==> config.mk <==
export PLATFORM = ihp-sg13g2
export DESIGN_NAME = if_fetch_unit
export DESIGN_NICKNAME = d
export VERILOG_FILES = /design/src/rtl/if_fetch_unit_pkg.sv /design/src/rtl/if_fetch_unit_if_id_reg.sv /design/src/rtl/if_fetch_unit.sv
export SDC_FILE = /design/constraint.sdc
export NUM_CORES = 1
export LEC_CHECK = 0
export BUFFER_PORTS_ARGS = -buffer_cell sg13g2_buf_2
export CAP_MARGIN = 25
export CORE_MARGIN = 20
export CORE_UTILIZATION = 52
export DETAILED_ROUTE_END_ITERATION = 10
export GPL_TIMING_DRIVEN = 0
export PLACE_DENSITY = 0.87
export SLEW_MARGIN = 25
export SYNTH_ARGS = -nofsm -noshare
export SYNTH_HDL_FRONTEND = slang
export SYNTH_SLANG_ARGS = --single-unit
==> constraint.sdc <==
create_clock -name clk -period 1.3 [get_ports clk]
set_input_delay 0.26 -clock clk [delete_from_list [all_inputs] [get_ports clk]]
set_output_delay 0.26 -clock clk [all_outputs]
set_load 0.005 [all_outputs]
==> src/rtl/if_fetch_unit_pkg.sv <==
// Shared definitions for the instruction-fetch stage: state encoding,
// default reset PC / NOP word and an address-alignment helper.
package if_fetch_unit_pkg;

   typedef enum logic [1:0] {
      IF_FETCH  = 2'd0,
      IF_SQUASH = 2'd1,
      IF_HOLD   = 2'd2
   } if_state_e;

   localparam logic [1:0] ST_FETCH  = 2'd0;
   localparam logic [1:0] ST_SQUASH = 2'd1;
   localparam logic [1:0] ST_HOLD   = 2'd2;

   localparam logic [31:0] IF_RESET_PC = 32'h0000_0000;
   localparam logic [31:0] IF_NOP_WORD = 32'h0000_0000;

   function automatic logic [31:0] word_align(input logic [31:0] a);
      return {a[31:2], 2'b00};
   endfunction

endpackage

==> src/rtl/if_fetch_unit_if_id_reg.sv <==
// IF/ID pipeline register: holds while en=0, otherwise loads a fetched
// instruction (load=1) or collapses to a NOP bubble (load=0).
module if_id_reg
   import if_fetch_unit_pkg::*;
#(
   parameter logic [31:0] NOP_WORD = IF_NOP_WORD
) (
   input  logic        clk,
   input  logic        rst,
   input  logic        en,
   input  logic        load,
   input  logic [31:0] inst_in,
   input  logic [31:0] pc_plus4_in,
   output logic [31:0] inst_o,
   output logic [31:0] pc_plus4_o,
   output logic        valid_o
);

   logic [31:0] inst_q, inst_d;
   logic [31:0] pc4_q, pc4_d;
   logic        valid_q, valid_d;

   always_comb begin
      inst_d  = inst_q;
      pc4_d   = pc4_q;
      valid_d = valid_q;
      if (en) begin
         if (load) begin
            inst_d  = inst_in;
            pc4_d   = pc_plus4_in;
            valid_d = 1'b1;
         end else begin
            inst_d  = NOP_WORD;
            pc4_d   = 32'd0;
            valid_d = 1'b0;
         end
      end
   end

   always_ff @(posedge clk) begin
      if (rst) begin
         inst_q  <= NOP_WORD;
         pc4_q   <= 32'd0;
         valid_q <= 1'b0;
      end else begin
         inst_q  <= inst_d;
         pc4_q   <= pc4_d;
         valid_q <= valid_d;
      end
   end

   assign inst_o     = inst_q;
   assign pc_plus4_o = pc4_q;
   assign valid_o    = valid_q;

endmodule

==> src/rtl/if_fetch_unit.sv <==
// Instruction-fetch stage: PC, fetch FSM (FETCH/SQUASH/HOLD), one-entry skid
// buffer for words that arrive during a stall, and pending-redirect register.
module if_fetch_unit
   import if_fetch_unit_pkg::*;
#(
   parameter logic [31:0] RESET_PC = IF_RESET_PC,
   parameter logic [31:0] NOP_WORD = IF_NOP_WORD
) (
   input  logic        clk,
   input  logic        rst,
   input  logic        stall,
   input  logic        is_branch,
   input  logic [31:0] branch_address,
   input  logic        is_rst_IF_ID,
   output logic        imem_req,
   output logic [31:0] imem_addr,
   input  logic        imem_ack,
   input  logic [31:0] imem_rdata,
   output logic [31:0] pc_plus4_ID,
   output logic [31:0] inst_ID,
   output logic        valid_ID,
   output if_state_e   dbg_state
);

   // Memory handshake: a request is outstanding every cycle imem_req=1; the
   // word is taken in the cycle imem_req=1 and imem_ack=1 (possibly the same
   // cycle the request first appears). imem_addr is held until that cycle.

   logic [1:0]  state_q, state_d;
   logic [31:0] pc_q, pc_d;
   logic [31:0] redir_q, redir_d;
   logic [31:0] skid_inst_q, skid_inst_d;
   logic [31:0] skid_pc4_q, skid_pc4_d;

   logic        ack, redirect, deliver, id_en, id_load;
   logic [31:0] pc_plus4, branch_target, id_inst, id_pc4;

   assign imem_req      = !rst && (state_q != ST_HOLD);
   assign imem_addr     = pc_q;
   assign ack           = imem_req && imem_ack;
   assign redirect      = is_branch && !stall;
   assign branch_target = word_align(branch_address);
   assign pc_plus4      = pc_q + 32'd4;
   assign dbg_state     = if_state_e'(state_q);

   always_comb begin
      state_d     = state_q;
      pc_d        = pc_q;
      redir_d     = redir_q;
      skid_inst_d = skid_inst_q;
      skid_pc4_d  = skid_pc4_q;
      deliver     = 1'b0;
      id_inst     = imem_rdata;
      id_pc4      = pc_plus4;
      case (state_q)
         ST_FETCH: begin
            if (ack) begin
               if (redirect) begin
                  pc_d = branch_target;
               end else begin
                  pc_d = pc_plus4;
                  if (stall) begin
                     skid_inst_d = imem_rdata;
                     skid_pc4_d  = pc_plus4;
                     state_d     = ST_HOLD;
                  end else begin
                     deliver = 1'b1;
                  end
               end
            end else if (redirect) begin
               redir_d = branch_target;
               state_d = ST_SQUASH;
            end
         end
         ST_SQUASH: begin
            // The newest redirect wins, even when it lands on the ack cycle.
            if (ack) begin
               pc_d    = redirect ? branch_target : redir_q;
               state_d = ST_FETCH;
            end else if (redirect) begin
               redir_d = branch_target;
            end
         end
         ST_HOLD: begin
            if (!stall) begin
               state_d = ST_FETCH;
               if (is_branch) begin
                  pc_d = branch_target;
               end else begin
                  deliver = 1'b1;
                  id_inst = skid_inst_q;
                  id_pc4  = skid_pc4_q;
               end
            end
         end
         default: state_d = ST_FETCH;
      endcase
      id_en   = !stall;
      id_load = deliver && !is_rst_IF_ID;
   end

   always_ff @(posedge clk) begin
      if (rst) begin
         state_q     <= ST_FETCH;
         pc_q        <= word_align(RESET_PC);
         redir_q     <= 32'd0;
         skid_inst_q <= 32'd0;
         skid_pc4_q  <= 32'd0;
      end else begin
         state_q     <= state_d;
         pc_q        <= pc_d;
         redir_q     <= redir_d;
         skid_inst_q <= skid_inst_d;
         skid_pc4_q  <= skid_pc4_d;
      end
   end

   if_id_reg #(
      .NOP_WORD(NOP_WORD)
   ) u_if_id_reg (
      .clk         (clk),
      .rst         (rst),
      .en          (id_en),
      .load        (id_load),
      .inst_in     (id_inst),
      .pc_plus4_in (id_pc4),
      .inst_o      (inst_ID),
      .pc_plus4_o  (pc_plus4_ID),
      .valid_o     (valid_ID)
   );

endmodule
==> flow_summary_export.csv, run 1 <==
group,metric,value,unit
global_routing,antenna_found_initial,0,
clocking,clock-sinks,195,
placement,pre_cts_slack,-0.791,ns
synthesis,synth_xor_area_frac,0.0229,
placement,io_buffers,167,
sta,fmaxAchievable,607,MHz
sta,min_period,1.65,ns
placement,gp_congestion,0.515,
routing,routed_wl,61600,µm
floorplanning,die_area,51900,µm²
synthesis,synthMuxAreaShare,0.0445,
worst_setup_path,crit_family,"buffers and inverters",
worst_setup_path,cp_cell_sequence,"buf_8 -> nand4_1 -> nor4_2 -> buf_8 -> buf_16 -> nand4_1 -> buf_2 -> xnor2_1 -> buf_2 -> o21ai_1",
power_and_ir_drop,p_leak,775,nW
clocking,cts_tree,"built",
power_and_ir_drop,powerDensity,587,nW/µm²
finish,final_core_util,0.756,
clocking,hold_buffers,0,
synthesis,synthFlopType,"dfrbpq_1",
synthesis,netlist_instances,1113,
clocking,insertion_delay,0.38,ns
sta,clock_skew,0.0112,ns
routing,ant_nets,0,
finish,fill_cells,1304,
floorplanning,die_x,228,µm
routing,via_per_inst,6.79,
synthesis,synth_top_area_cell,"dfrbpq_1",
synthesis,synth_cell_types,31,
sta,fin_ws,-0.347,ns
status,violations,"fanout limit, setup timing",
placement,dp.cells,1564,
worst_setup_path,critPathMaxFanout,8,
clocking,cts_made_buffers,49,
clocking,cts-root-buf,"buf_8",
sta,fanout_violations,1,
global_routing,grt_pass1_vias,10300,
clocking,clockBufferDepth,3,
power_and_ir_drop,ir_drop,11.9,mV
global_routing,grt_usage,0.134,
worst_setup_path,path_class,"register to register",
synthesis,syn_area_per_cell,16.5,µm²
routing,wl_metal2,29200,µm
placement,hpwl,39200,µm
global_routing,grt_max_degree,17,
synthesis,synth_common_cells,"dfrbpq_1 (195), nand2_1 (157), a21oi_1 (116)",
sta,worst_pin_slew,0.310,ns
clocking,clkSlewWorstSetupHoldPaths,0.03,ns
routing,routedWlPerCell,36.0,µm
worst_hold_path,min_path_type,"primary input to register",
routing,wl_metal4,9050,µm
synthesis,synth_top_area_frac,0.520,
sta,slew_headroom,0.876,
finish,layout-drive-gt1-share,0.265,
synthesis,synth_comb_area_leader,"simple AND/OR/NAND/NOR gates",
sta,slew_violations,0,
worst_setup_path,cp-start-kind,"register",
floorplanning,rows,49,
worst_setup_path,endpoint_kind,"register",
routing,num_vias,11600,
routing,drc,0,
synthesis,synthSimpleGateAreaFrac,0.186,
worst_setup_path,cp_num_buf_inv,5,
sta,hold_violations,0,
sta,final.period_utilization,1.27,
routing,routed-wl-metal3,23100,µm
floorplanning,die_h,228,µm
finish,nNetsFinal,1777,
synthesis,synth_seq_cells,195,
global_routing,grt_pass1_wl,78100,µm
routing,drt-initial-drc-count,1109,
clocking,cts.htree.levels,5,
job,maxCapViolCount,0,
finish,diodes,0,
finish,final_cells,1709,
global_routing,overflow,0,
synthesis,synth_compound_area_frac,0.163,
synthesis,ys_warn_count,1,
sta,rsz0062_at_grt,"yes",
placement,placed_area,22000,µm²
sta,finalSetupViolCount,90,
worst_setup_path,slowest_delay,0.22,ns
routing,drt_pass1_iterations,5,
synthesis,yosysMostFrequentCell,"dfrbpq_1",
finish,syn2layout_area_growth,43.1,%
synthesis,syn_area,18400,µm²
floorplanning,start_util,0.528,
synthesis,synthTopCellsByArea,"dfrbpq_1 (52%), nand2_1 (6.2%), a21oi_1 (5.7%), a22oi_1 (4.5%), mux2_1 (4.4%)",
worst_setup_path,cp.arrival,1.89,ns
status,outcome,"complete, but fails checks",
floorplanning,io_pins,170,
worst_setup_path,cp.required,1.54,ns
floorplanning,core_area,34800,µm²
worst_setup_path,cpMaxStageDelayCell,"nor4_2",
synthesis,ys_seq_area_frac,0.520,
finish,finish.instance_area,26300,µm²
floorplanning,tapCellCount,0,
-- flip-flops by register name, indices dropped and copies added (netlist names) --
name                    cells
dbg_state                   2
imem_addr                  32
redir_q                    32
skid_inst_q                32
skid_pc4_q                 32
u_if_id_reg.inst_o         32
u_if_id_reg.pc_plus4_o     32
u_if_id_reg.valid_o         1
-- worst min-delay path, cell delays in order --
cell and delay, ns:
buf_2 0.06, nand2_1 0.03, a21oi_1 0.05
-- cells in the final DEF, fill, tap and decap left out, types with 3 or more instances in the layout --
master / instances
buf_1: 152
a21oi_2: 15
a22oi_1: 76
or2_1: 21
or3_1: 7
tiehi: 195
nand3_1: 18
nand2_1: 150
mux2_1: 45
buf_2: 220
or4_1: 5
nor3_2: 7
inv_1: 21
a221oi_1: 18
buf_8: 83
dfrbpq_1: 183
nand2b_1: 15
xnor2_1: 23
nor3_1: 13
nand4_1: 19
xor2_1: 6
nor2_1: 71
nand2_2: 7
nor4_1: 6
a21o_1: 15
buf_16: 36
and3_1: 3
nor2_2: 17
and2_1: 9
o21ai_1: 74
a21oi_1: 101
dfrbpq_2: 12
nor4_2: 16
buf_4: 30
nor2b_1: 7
-- layout make-up --
type                    count  area, µm²  area share
flip-flops and latches    195       9570       0.364
repair buffers            367       4320       0.165
plain buffers             104       1290      0.0491
clock inverters             3       16.3    0.000621
tie cells                 195       1420      0.0539
multi-input cells         776       8040       0.306
inverters                  19        109     0.00414
clock buffers              50       1510      0.0575
-- where the power goes --
| group | internal [W] | switching (W) | total [W] |
|---|---|---|---|
| Combinational | 0.000572 | 0.000787 | 0.00136 |
| Sequential | 0.00835 | 0.0000914 | 0.00844 |
| Clock | 0.00367 | 0.00194 | 0.00562 |
| Total | 0.0126 | 0.00282 | 0.0154 |
-- per-layer routing --
metal	GRT usage	part of all wire	up-vias
Metal1	-	-	5055
Metal2	0.345	0.47	5440
Metal3	0.188	0.38	1050
Metal4	0.0242	0.15	52
Metal5	0	0.0030	-
-- path summary, 6_finish.rpt --
path | from | endpoint | slack [ns] | cells past startpoint
worst min register to register | redir_q[0] | redir_q[0] | 0.28 | 1
worst min-delay path | branch_address[29] | redir_q[29] | 0.06 | 3
worst max register to register | imem_addr[6] | u_if_id_reg.pc_plus4_o[29] | -0.35 | 10
worst max-delay path | imem_addr[6] | u_if_id_reg.pc_plus4_o[29] | -0.35 | 10
-- kinds of logic (layout without fill, tap and decap cells) --
group           Yosys count  in the layout
other cells               1            195
mux                      45             45
simple gates            403            403
buf+inv                 141            543
flops                   195            195
xor+xnor                 29             29
compound gates          299            299
-- through the flow --
stage                     total power, W  setup TNS (ns)  hold slack [ns]
after global routing              0.0157          -18.04           0.0297
after CTS                         0.0151           -3.93           0.0365
after floorplan                  0.00903               0            0.255
after global placement           0.00936          -35.17            0.267
final                             0.0154          -15.54           0.0597
after detailed placement         0.00947         -101.19            0.266
-- what timing repair did --
item / CTS / global route
endpoints found under the setup margin: 189 / 175
pin swaps: 87 / 70
gates resized for setup: 228 / 127
cloned: 0 / 0
setup buffers: 45 / 72
Power figures use the tool's default switching activity.
==> inputs of run 2 (changes only) <==
PLACE_DENSITY = 0.84   (was 0.87)
==> run 2 against run 1 <==
  * The flow still finishes with violations (fanout limit, setup timing)
  * Clock skew rose by 0.0022 ns
  * Core utilization rose by 3.1 points
  * Largest cell class unchanged
  * Via count is 3.1% higher
  * Global-route usage rose by 0.15 points
  * Sequential share of layout area shrank 1.4 points
  * Flip-flop and latch count did not move
  * Routed wire length increased by 6.7%
  * Register-to-register slack lost 0.15 ns
  * Non-clock buffer count rose by 8
  * Die area stayed put
  * Sequential power about the same
==> flow_summary_export.csv, run 2 (synthesis results as in run 1) <==
group,metric,value,unit
status,outcome,"complete, but fails checks",
status,violations,"fanout limit, setup timing",
clocking,clockBufferDepth,3,
routing,drt_pass1_iterations,5,
sta,finalSetupViolCount,147,
worst_setup_path,cpMaxStageDelayCell,"xnor2_1",
clocking,cts.htree.levels,5,
placement,pre_cts_slack,-0.825,ns
routing,drc,0,
clocking,insertion_delay,0.39,ns
clocking,clkSlewWorstSetupHoldPaths,0.04,ns
sta,fin_ws,-0.495,ns
sta,worst_pin_slew,0.343,ns
worst_setup_path,cp.required,1.51,ns
routing,wl_metal4,9890,µm
sta,fmaxAchievable,557,MHz
global_routing,grt_pass1_wl,79000,µm
floorplanning,start_util,0.528,
power_and_ir_drop,pwr-share-seq,0.536,
sta,whs,0.0510,ns
global_routing,grt_usage,0.136,
finish,nNetsFinal,1785,
clocking,cts_tree,"built",
worst_setup_path,cp_num_buf_inv,4,
power_and_ir_drop,powerDensity,575,nW/µm²
routing,routed-wl-metal3,24400,µm
floorplanning,core_area,34800,µm²
placement,placed_area,22000,µm²
worst_setup_path,cp-start-kind,"register",
worst_hold_path,min_path_type,"primary input to register",
power_and_ir_drop,ir_drop,13.1,mV
routing,routed_wl,65700,µm
routing,num_vias,12000,
routing,wl_metal2,31200,µm
clocking,cts_made_buffers,49,
routing,ant_nets,0,
sta,hold_violations,0,
placement,gp_congestion,0.512,
routing,via_per_inst,6.96,
floorplanning,rows,49,
power_and_ir_drop,p_switching,0.00303,W
power_and_ir_drop,total_power,0.0157,W
power_and_ir_drop,power.clock.fraction,0.366,
clocking,cts-root-buf,"buf_8",
floorplanning,die_h,228,µm
global_routing,antenna_found_initial,0,
job,maxCapViolCount,0,
power_and_ir_drop,p_leak,742,nW
finish,diodes,0,
finish,finish.instance_area,27400,µm²
worst_setup_path,critPathMaxFanout,5,
sta,final.period_utilization,1.38,
sta,fin_setup_tns,-23.04,ns
finish,syn2layout_area_growth,49.0,%
global_routing,grt_pass1_vias,10400,
worst_setup_path,cp.arrival,2.01,ns
worst_setup_path,endpoint_kind,"register",
sta,clock_skew,0.0133,ns
power_and_ir_drop,swShare,0.192,
routing,drt-initial-drc-count,1538,
power_and_ir_drop,intPower,0.0127,W
finish,layout-drive-gt1-share,0.301,
floorplanning,die_x,228,µm
floorplanning,die_area,51900,µm²
finish,final_common_cell,"buf_2",
clocking,clock-sinks,195,
power_and_ir_drop,comb_power_share,0.098,
worst_setup_path,cp_cell_sequence,"nand4_1 -> buf_2 -> nor4_2 -> buf_2 -> buf_8 -> buf_16 -> nand4_1 -> xnor2_1 -> o21ai_1",
placement,hpwl,39200,µm
finish,final_cell_mix,"buf_2 (215), tiehi (195), dfrbpq_1 (182)",
global_routing,overflow,0,
sta,slew_headroom,0.863,
worst_setup_path,crit_family,"simple AND/OR/NAND/NOR gates",
finish,fill_cells,1217,
worst_setup_path,path_class,"register to register",
global_routing,grt_max_degree,17,
worst_setup_path,slowest_delay,0.23,ns
routing,dr.max_layer_used,"Metal5",
placement,io_buffers,167,
sta,fanout_violations,1,
floorplanning,tapCellCount,0,
clocking,hold_buffers,0,
sta,min_period,1.80,ns
floorplanning,io_pins,170,
sta,rsz0062_at_grt,"yes",
sta,slew_violations,0,
routing,routedWlPerCell,38.3,µm
==> run 2: cell types whose count changed in the layout (fill, tap and decap cells not counted), sizes merged <==
cell  previous run  this run
buf            521       529
==> run 2: final timing paths <==
path / start / to / slack (ns) / depth (start not counted)
max: imem_addr[5] / u_if_id_reg.pc_plus4_o[29] / -0.50 / 9
min: branch_address[8] / redir_q[8] / 0.05 / 3
max reg2reg: imem_addr[5] / u_if_id_reg.pc_plus4_o[29] / -0.50 / 9
min reg2reg: u_if_id_reg.pc_plus4_o[8] / u_if_id_reg.pc_plus4_o[8] / 0.29 / 2
==> run 2: repair_timing <==
action                                  CTS  global route
endpoints found under the setup margin  190           178
pin swaps                                85           101
gates resized for setup                 196           258
setup buffers                            59            67
==> run 2: metrics by stage <==
step	util	cells
6_report	0.787	1717
2_1_floorplan	-	1307
4_1_cts	0.717	1663
3_5_place_dp	0.632	1564
5_1_grt	0.787	1717
3_3_place_gp	0.613	1474
==> run 2: routing by layer <==
metal	track usage	vias to the layer above
Metal5	0	-
Metal4	0.0247	35
Metal3	0.188	1184
Metal2	0.352	5659
Metal1	-	5077
==> run 2: worst register-to-register path, stage delays in order, from the launching register on <==
cell and delay, ns:
dfrbpq_2 0.22, nand4_1 0.19, buf_2 0.15, nor4_2 0.15
buf_2 0.14, buf_8 0.09, buf_16 0.07, nand4_1 0.19
xnor2_1 0.23, o21ai_1 0.20
==> run 2: area by class of cell <==
type | count | area (µm²) | area share
Clock inverter | 3 | 16.3 | 0.000597
Buffer | 105 | 1630 | 0.0597
Multi-Input combinational cell | 776 | 8260 | 0.302
Tie cell | 195 | 1420 | 0.0517
Clock buffer | 50 | 1510 | 0.0552
Timing Repair Buffer | 374 | 4840 | 0.177
Sequential cell | 195 | 9580 | 0.350
Inverter | 19 | 109 | 0.00398
==> run 2: power groups by stage <==
stage | Sequential [W] | Clock [W] | Combinational, W
2_1_floorplan | 0.00847 | 0 | 0.000563
3_3_place_gp | 0.00848 | 0 | 0.000878
3_5_place_dp | 0.00849 | 0 | 0.000984
4_1_cts | 0.00842 | 0.00557 | 0.00110
5_1_grt | 0.00844 | 0.00598 | 0.00162
6_report | 0.00844 | 0.00577 | 0.00154
==> inputs of run 3 (changes only) <==
CELL_PAD_IN_SITES_DETAIL_PLACEMENT = 1   (was unset)
CELL_PAD_IN_SITES_GLOBAL_PLACEMENT = 1   (was unset)
CORE_ASPECT_RATIO = 1.25   (was unset)
CORE_UTILIZATION = 41   (was 52)
PLACE_DENSITY = 0.83   (was 0.84)
==> run 3 against run 2 <==
  * Hold slack better by 0.00068 ns
  * Largest cell class unchanged
  * The run still ends with fanout limit, setup timing unresolved
  * Critical endpoint is now u_if_id_reg.pc_plus4_o[31]
  * Die area up 22%
  * Sequential power about the same
  * Worst setup slack worse by 0.089 ns
  * Maximum frequency down 4.7%
  * Critical path depth up 2
  * Cell count up 0.58%
==> flow_summary_export.csv, run 3 (synthesis results as in run 1) <==
group,metric,value,unit
worst_setup_path,cp.required,1.52,ns
worst_hold_path,min_path_type,"primary input to register",
clocking,cts-root-buf,"buf_8",
finish,final_cells,1727,
sta,fmaxAchievable,531,MHz
global_routing,overflow,0,
power_and_ir_drop,pwr-share-seq,0.538,
clocking,clkSlewWorstSetupHoldPaths,0.03,ns
placement,pre_cts_slack,-0.942,ns
sta,fanout_violations,1,
floorplanning,die_x,229,µm
power_and_ir_drop,intPower,0.0127,W
sta,slew_headroom,0.845,
placement,placed_area,22000,µm²
sta,final.period_utilization,1.45,
placement,io_buffers,167,
floorplanning,rows,61,
worst_hold_path,whs_endpoint,"redir_q[30]",
floorplanning,io_pins,170,
worst_setup_path,rr_worst_depth,11,
finish,layout-drive-gt1-share,0.282,
placement,dp.cells,1564,
sta,min_period,1.88,ns
status,outcome,"complete, but fails checks",
routing,routedWlPerCell,40.1,µm
power_and_ir_drop,comb_power_share,0.094,
worst_setup_path,cp_cell_sequence,"buf_8 -> nand4_1 -> buf_2 -> nor4_2 -> buf_8 -> buf_16 -> buf_1 -> buf_8 -> nand4_1 -> and2_1 -> a221oi_1",
finish,seq_area,9580,µm²
floorplanning,die_h,277,µm
sta,rsz0062_at_grt,"yes",
routing,drt_pass1_iterations,5,
worst_setup_path,cp_common_cell,"buf_8",
worst_setup_path,crit_start,"imem_addr[6]",
clocking,clock-sinks,195,
routing,routed_wl,69200,µm
worst_setup_path,timing.rr.start,"imem_addr[6]",
clocking,hold_buffers,0,
routing,via_per_inst,6.67,
finish,finish.instance_area,26900,µm²
finish,final_cell_mix,"buf_2 (228), tiehi (195), dfrbpq_1 (182)",
power_and_ir_drop,powerDensity,583,nW/µm²
worst_setup_path,r2r_end,"u_if_id_reg.pc_plus4_o[31]",
placement,hpwl,43200,µm
clocking,cts.htree.levels,5,
finish,multiInputGateArea,8070,µm²
worst_setup_path,cpMaxStageDelayCell,"nor4_2",
worst_hold_path,hold_depth,3,
power_and_ir_drop,swShare,0.193,
finish,diodes,0,
clocking,cts_tree,"built",
global_routing,grt_max_degree,17,
finish,fill_cells,2773,
global_routing,grt_usage,0.122,
global_routing,grt_pass1_wl,86000,µm
sta,hold_violations,0,
power_and_ir_drop,ir_drop,12.3,mV
clocking,insertion_delay,0.39,ns
worst_setup_path,cp-start-kind,"register",
power_and_ir_drop,p_leak,1060,nW
clocking,cts_made_buffers,49,
routing,ant_nets,0,
power_and_ir_drop,p_switching,0.00302,W
worst_setup_path,slowest_delay,0.24,ns
worst_setup_path,path_class,"register to register",
routing,num_vias,11500,
power_and_ir_drop,power.clock.fraction,0.367,
job,maxCapViolCount,0,
clocking,clockBufferDepth,3,
global_routing,antenna_found_initial,0,
floorplanning,die_area,63400,µm²
worst_setup_path,endpoint_kind,"register",
worst_setup_path,cp.arrival,2.11,ns
floorplanning,start_util,0.422,
sta,clock_skew,0.0105,ns
sta,slew_violations,0,
finish,nNetsFinal,1795,
placement,gp_congestion,0.506,
floorplanning,core_area,43500,µm²
finish,syn2layout_area_growth,46.6,%
worst_setup_path,reg2reg_slack,-0.58,ns
sta,worst_pin_slew,0.388,ns
routing,drt-initial-drc-count,1013,
worst_setup_path,critPathMaxFanout,4,
sta,fin_ws,-0.585,ns
global_routing,grt_pass1_vias,10600,
worst_hold_path,min-delay-start,"branch_address[30]",
floorplanning,tapCellCount,0,
routing,drc,0,
sta,fin_setup_tns,-27.58,ns
finish,final_common_cell,"buf_2",
sta,finalSetupViolCount,116,
status,violations,"fanout limit, setup timing",
==> run 3: cell count changes in the layout (fill, tap and decap cells not counted), sizes merged <==
cell  before  now
buf      529  539
==> run 3: per-stage QoR <==
| step | power [W] | util | hold slack [ns] |
|---|---|---|---|
| after floorplan | 0.00903 | - | 0.255 |
| after global placement | 0.00939 | 0.490 | 0.268 |
| after detailed placement | 0.00951 | 0.505 | 0.274 |
| after CTS | 0.0152 | 0.577 | 0.0324 |
| after global routing | 0.0160 | 0.619 | 0.0202 |
| final | 0.0157 | 0.619 | 0.0517 |
==> run 3: power groups by stage <==
stage               sequential [W]  combinational, W  clock (W)
floorplan                  0.00847          0.000563          0
global placement           0.00848          0.000909          0
detailed placement         0.00849           0.00102          0
CTS                        0.00842           0.00115    0.00562
global route               0.00845           0.00157    0.00600
finish                     0.00844           0.00148    0.00576
==> run 3: critical path, delay by kind of cell (launching register included) <==
family / cells / cell delay, ns
compound gates: 1 / 0.18
buf+inv: 6 / 0.62
simple gates: 4 / 0.72
flops: 1 / 0.21
==> run 3: area by class of cell <==
| type | count | share of cell area |
|---|---|---|
| Clock buffer | 50 | 0.0561 |
| Inverter | 19 | 0.00404 |
| Tie cell | 195 | 0.0526 |
| Sequential cell | 195 | 0.356 |
| Multi-Input combinational cell | 776 | 0.300 |
| Timing Repair Buffer | 388 | 0.181 |
| Clock inverter | 3 | 0.000607 |
| Buffer | 101 | 0.0498 |
==> run 3: what timing repair did <==
| action | in CTS | in global routing |
|---|---|---|
| pin swaps | 68 | 87 |
| setup buffers | 51 | 87 |
| setup endpoints to repair | 192 | 176 |
| gates resized for setup | 233 | 192 |
==> run 3: routing by layer <==
metal,track usage,part of all wire,routed length (µm)
Metal4,0.0149,0.12,8260
Metal3,0.165,0.37,25400
Metal2,0.326,0.51,35500
Metal5,0,0.0016,114
==> run 3: how the worst max path moves through the flow <==
stage / slack (ns) / cells past startpoint / to
6_report: -0.58 / 11 / u_if_id_reg.pc_plus4_o[31]
5_1_grt: -0.65 / 11 / u_if_id_reg.pc_plus4_o[31]
4_1_cts: -0.27 / 9 / u_if_id_reg.pc_plus4_o[28]
3_5_place_dp: -0.94 / 12 / imem_addr[6]
3_3_place_gp: -0.40 / 9 / imem_addr[16]
2_1_floorplan: 0.0009 / 9 / imem_addr[27]
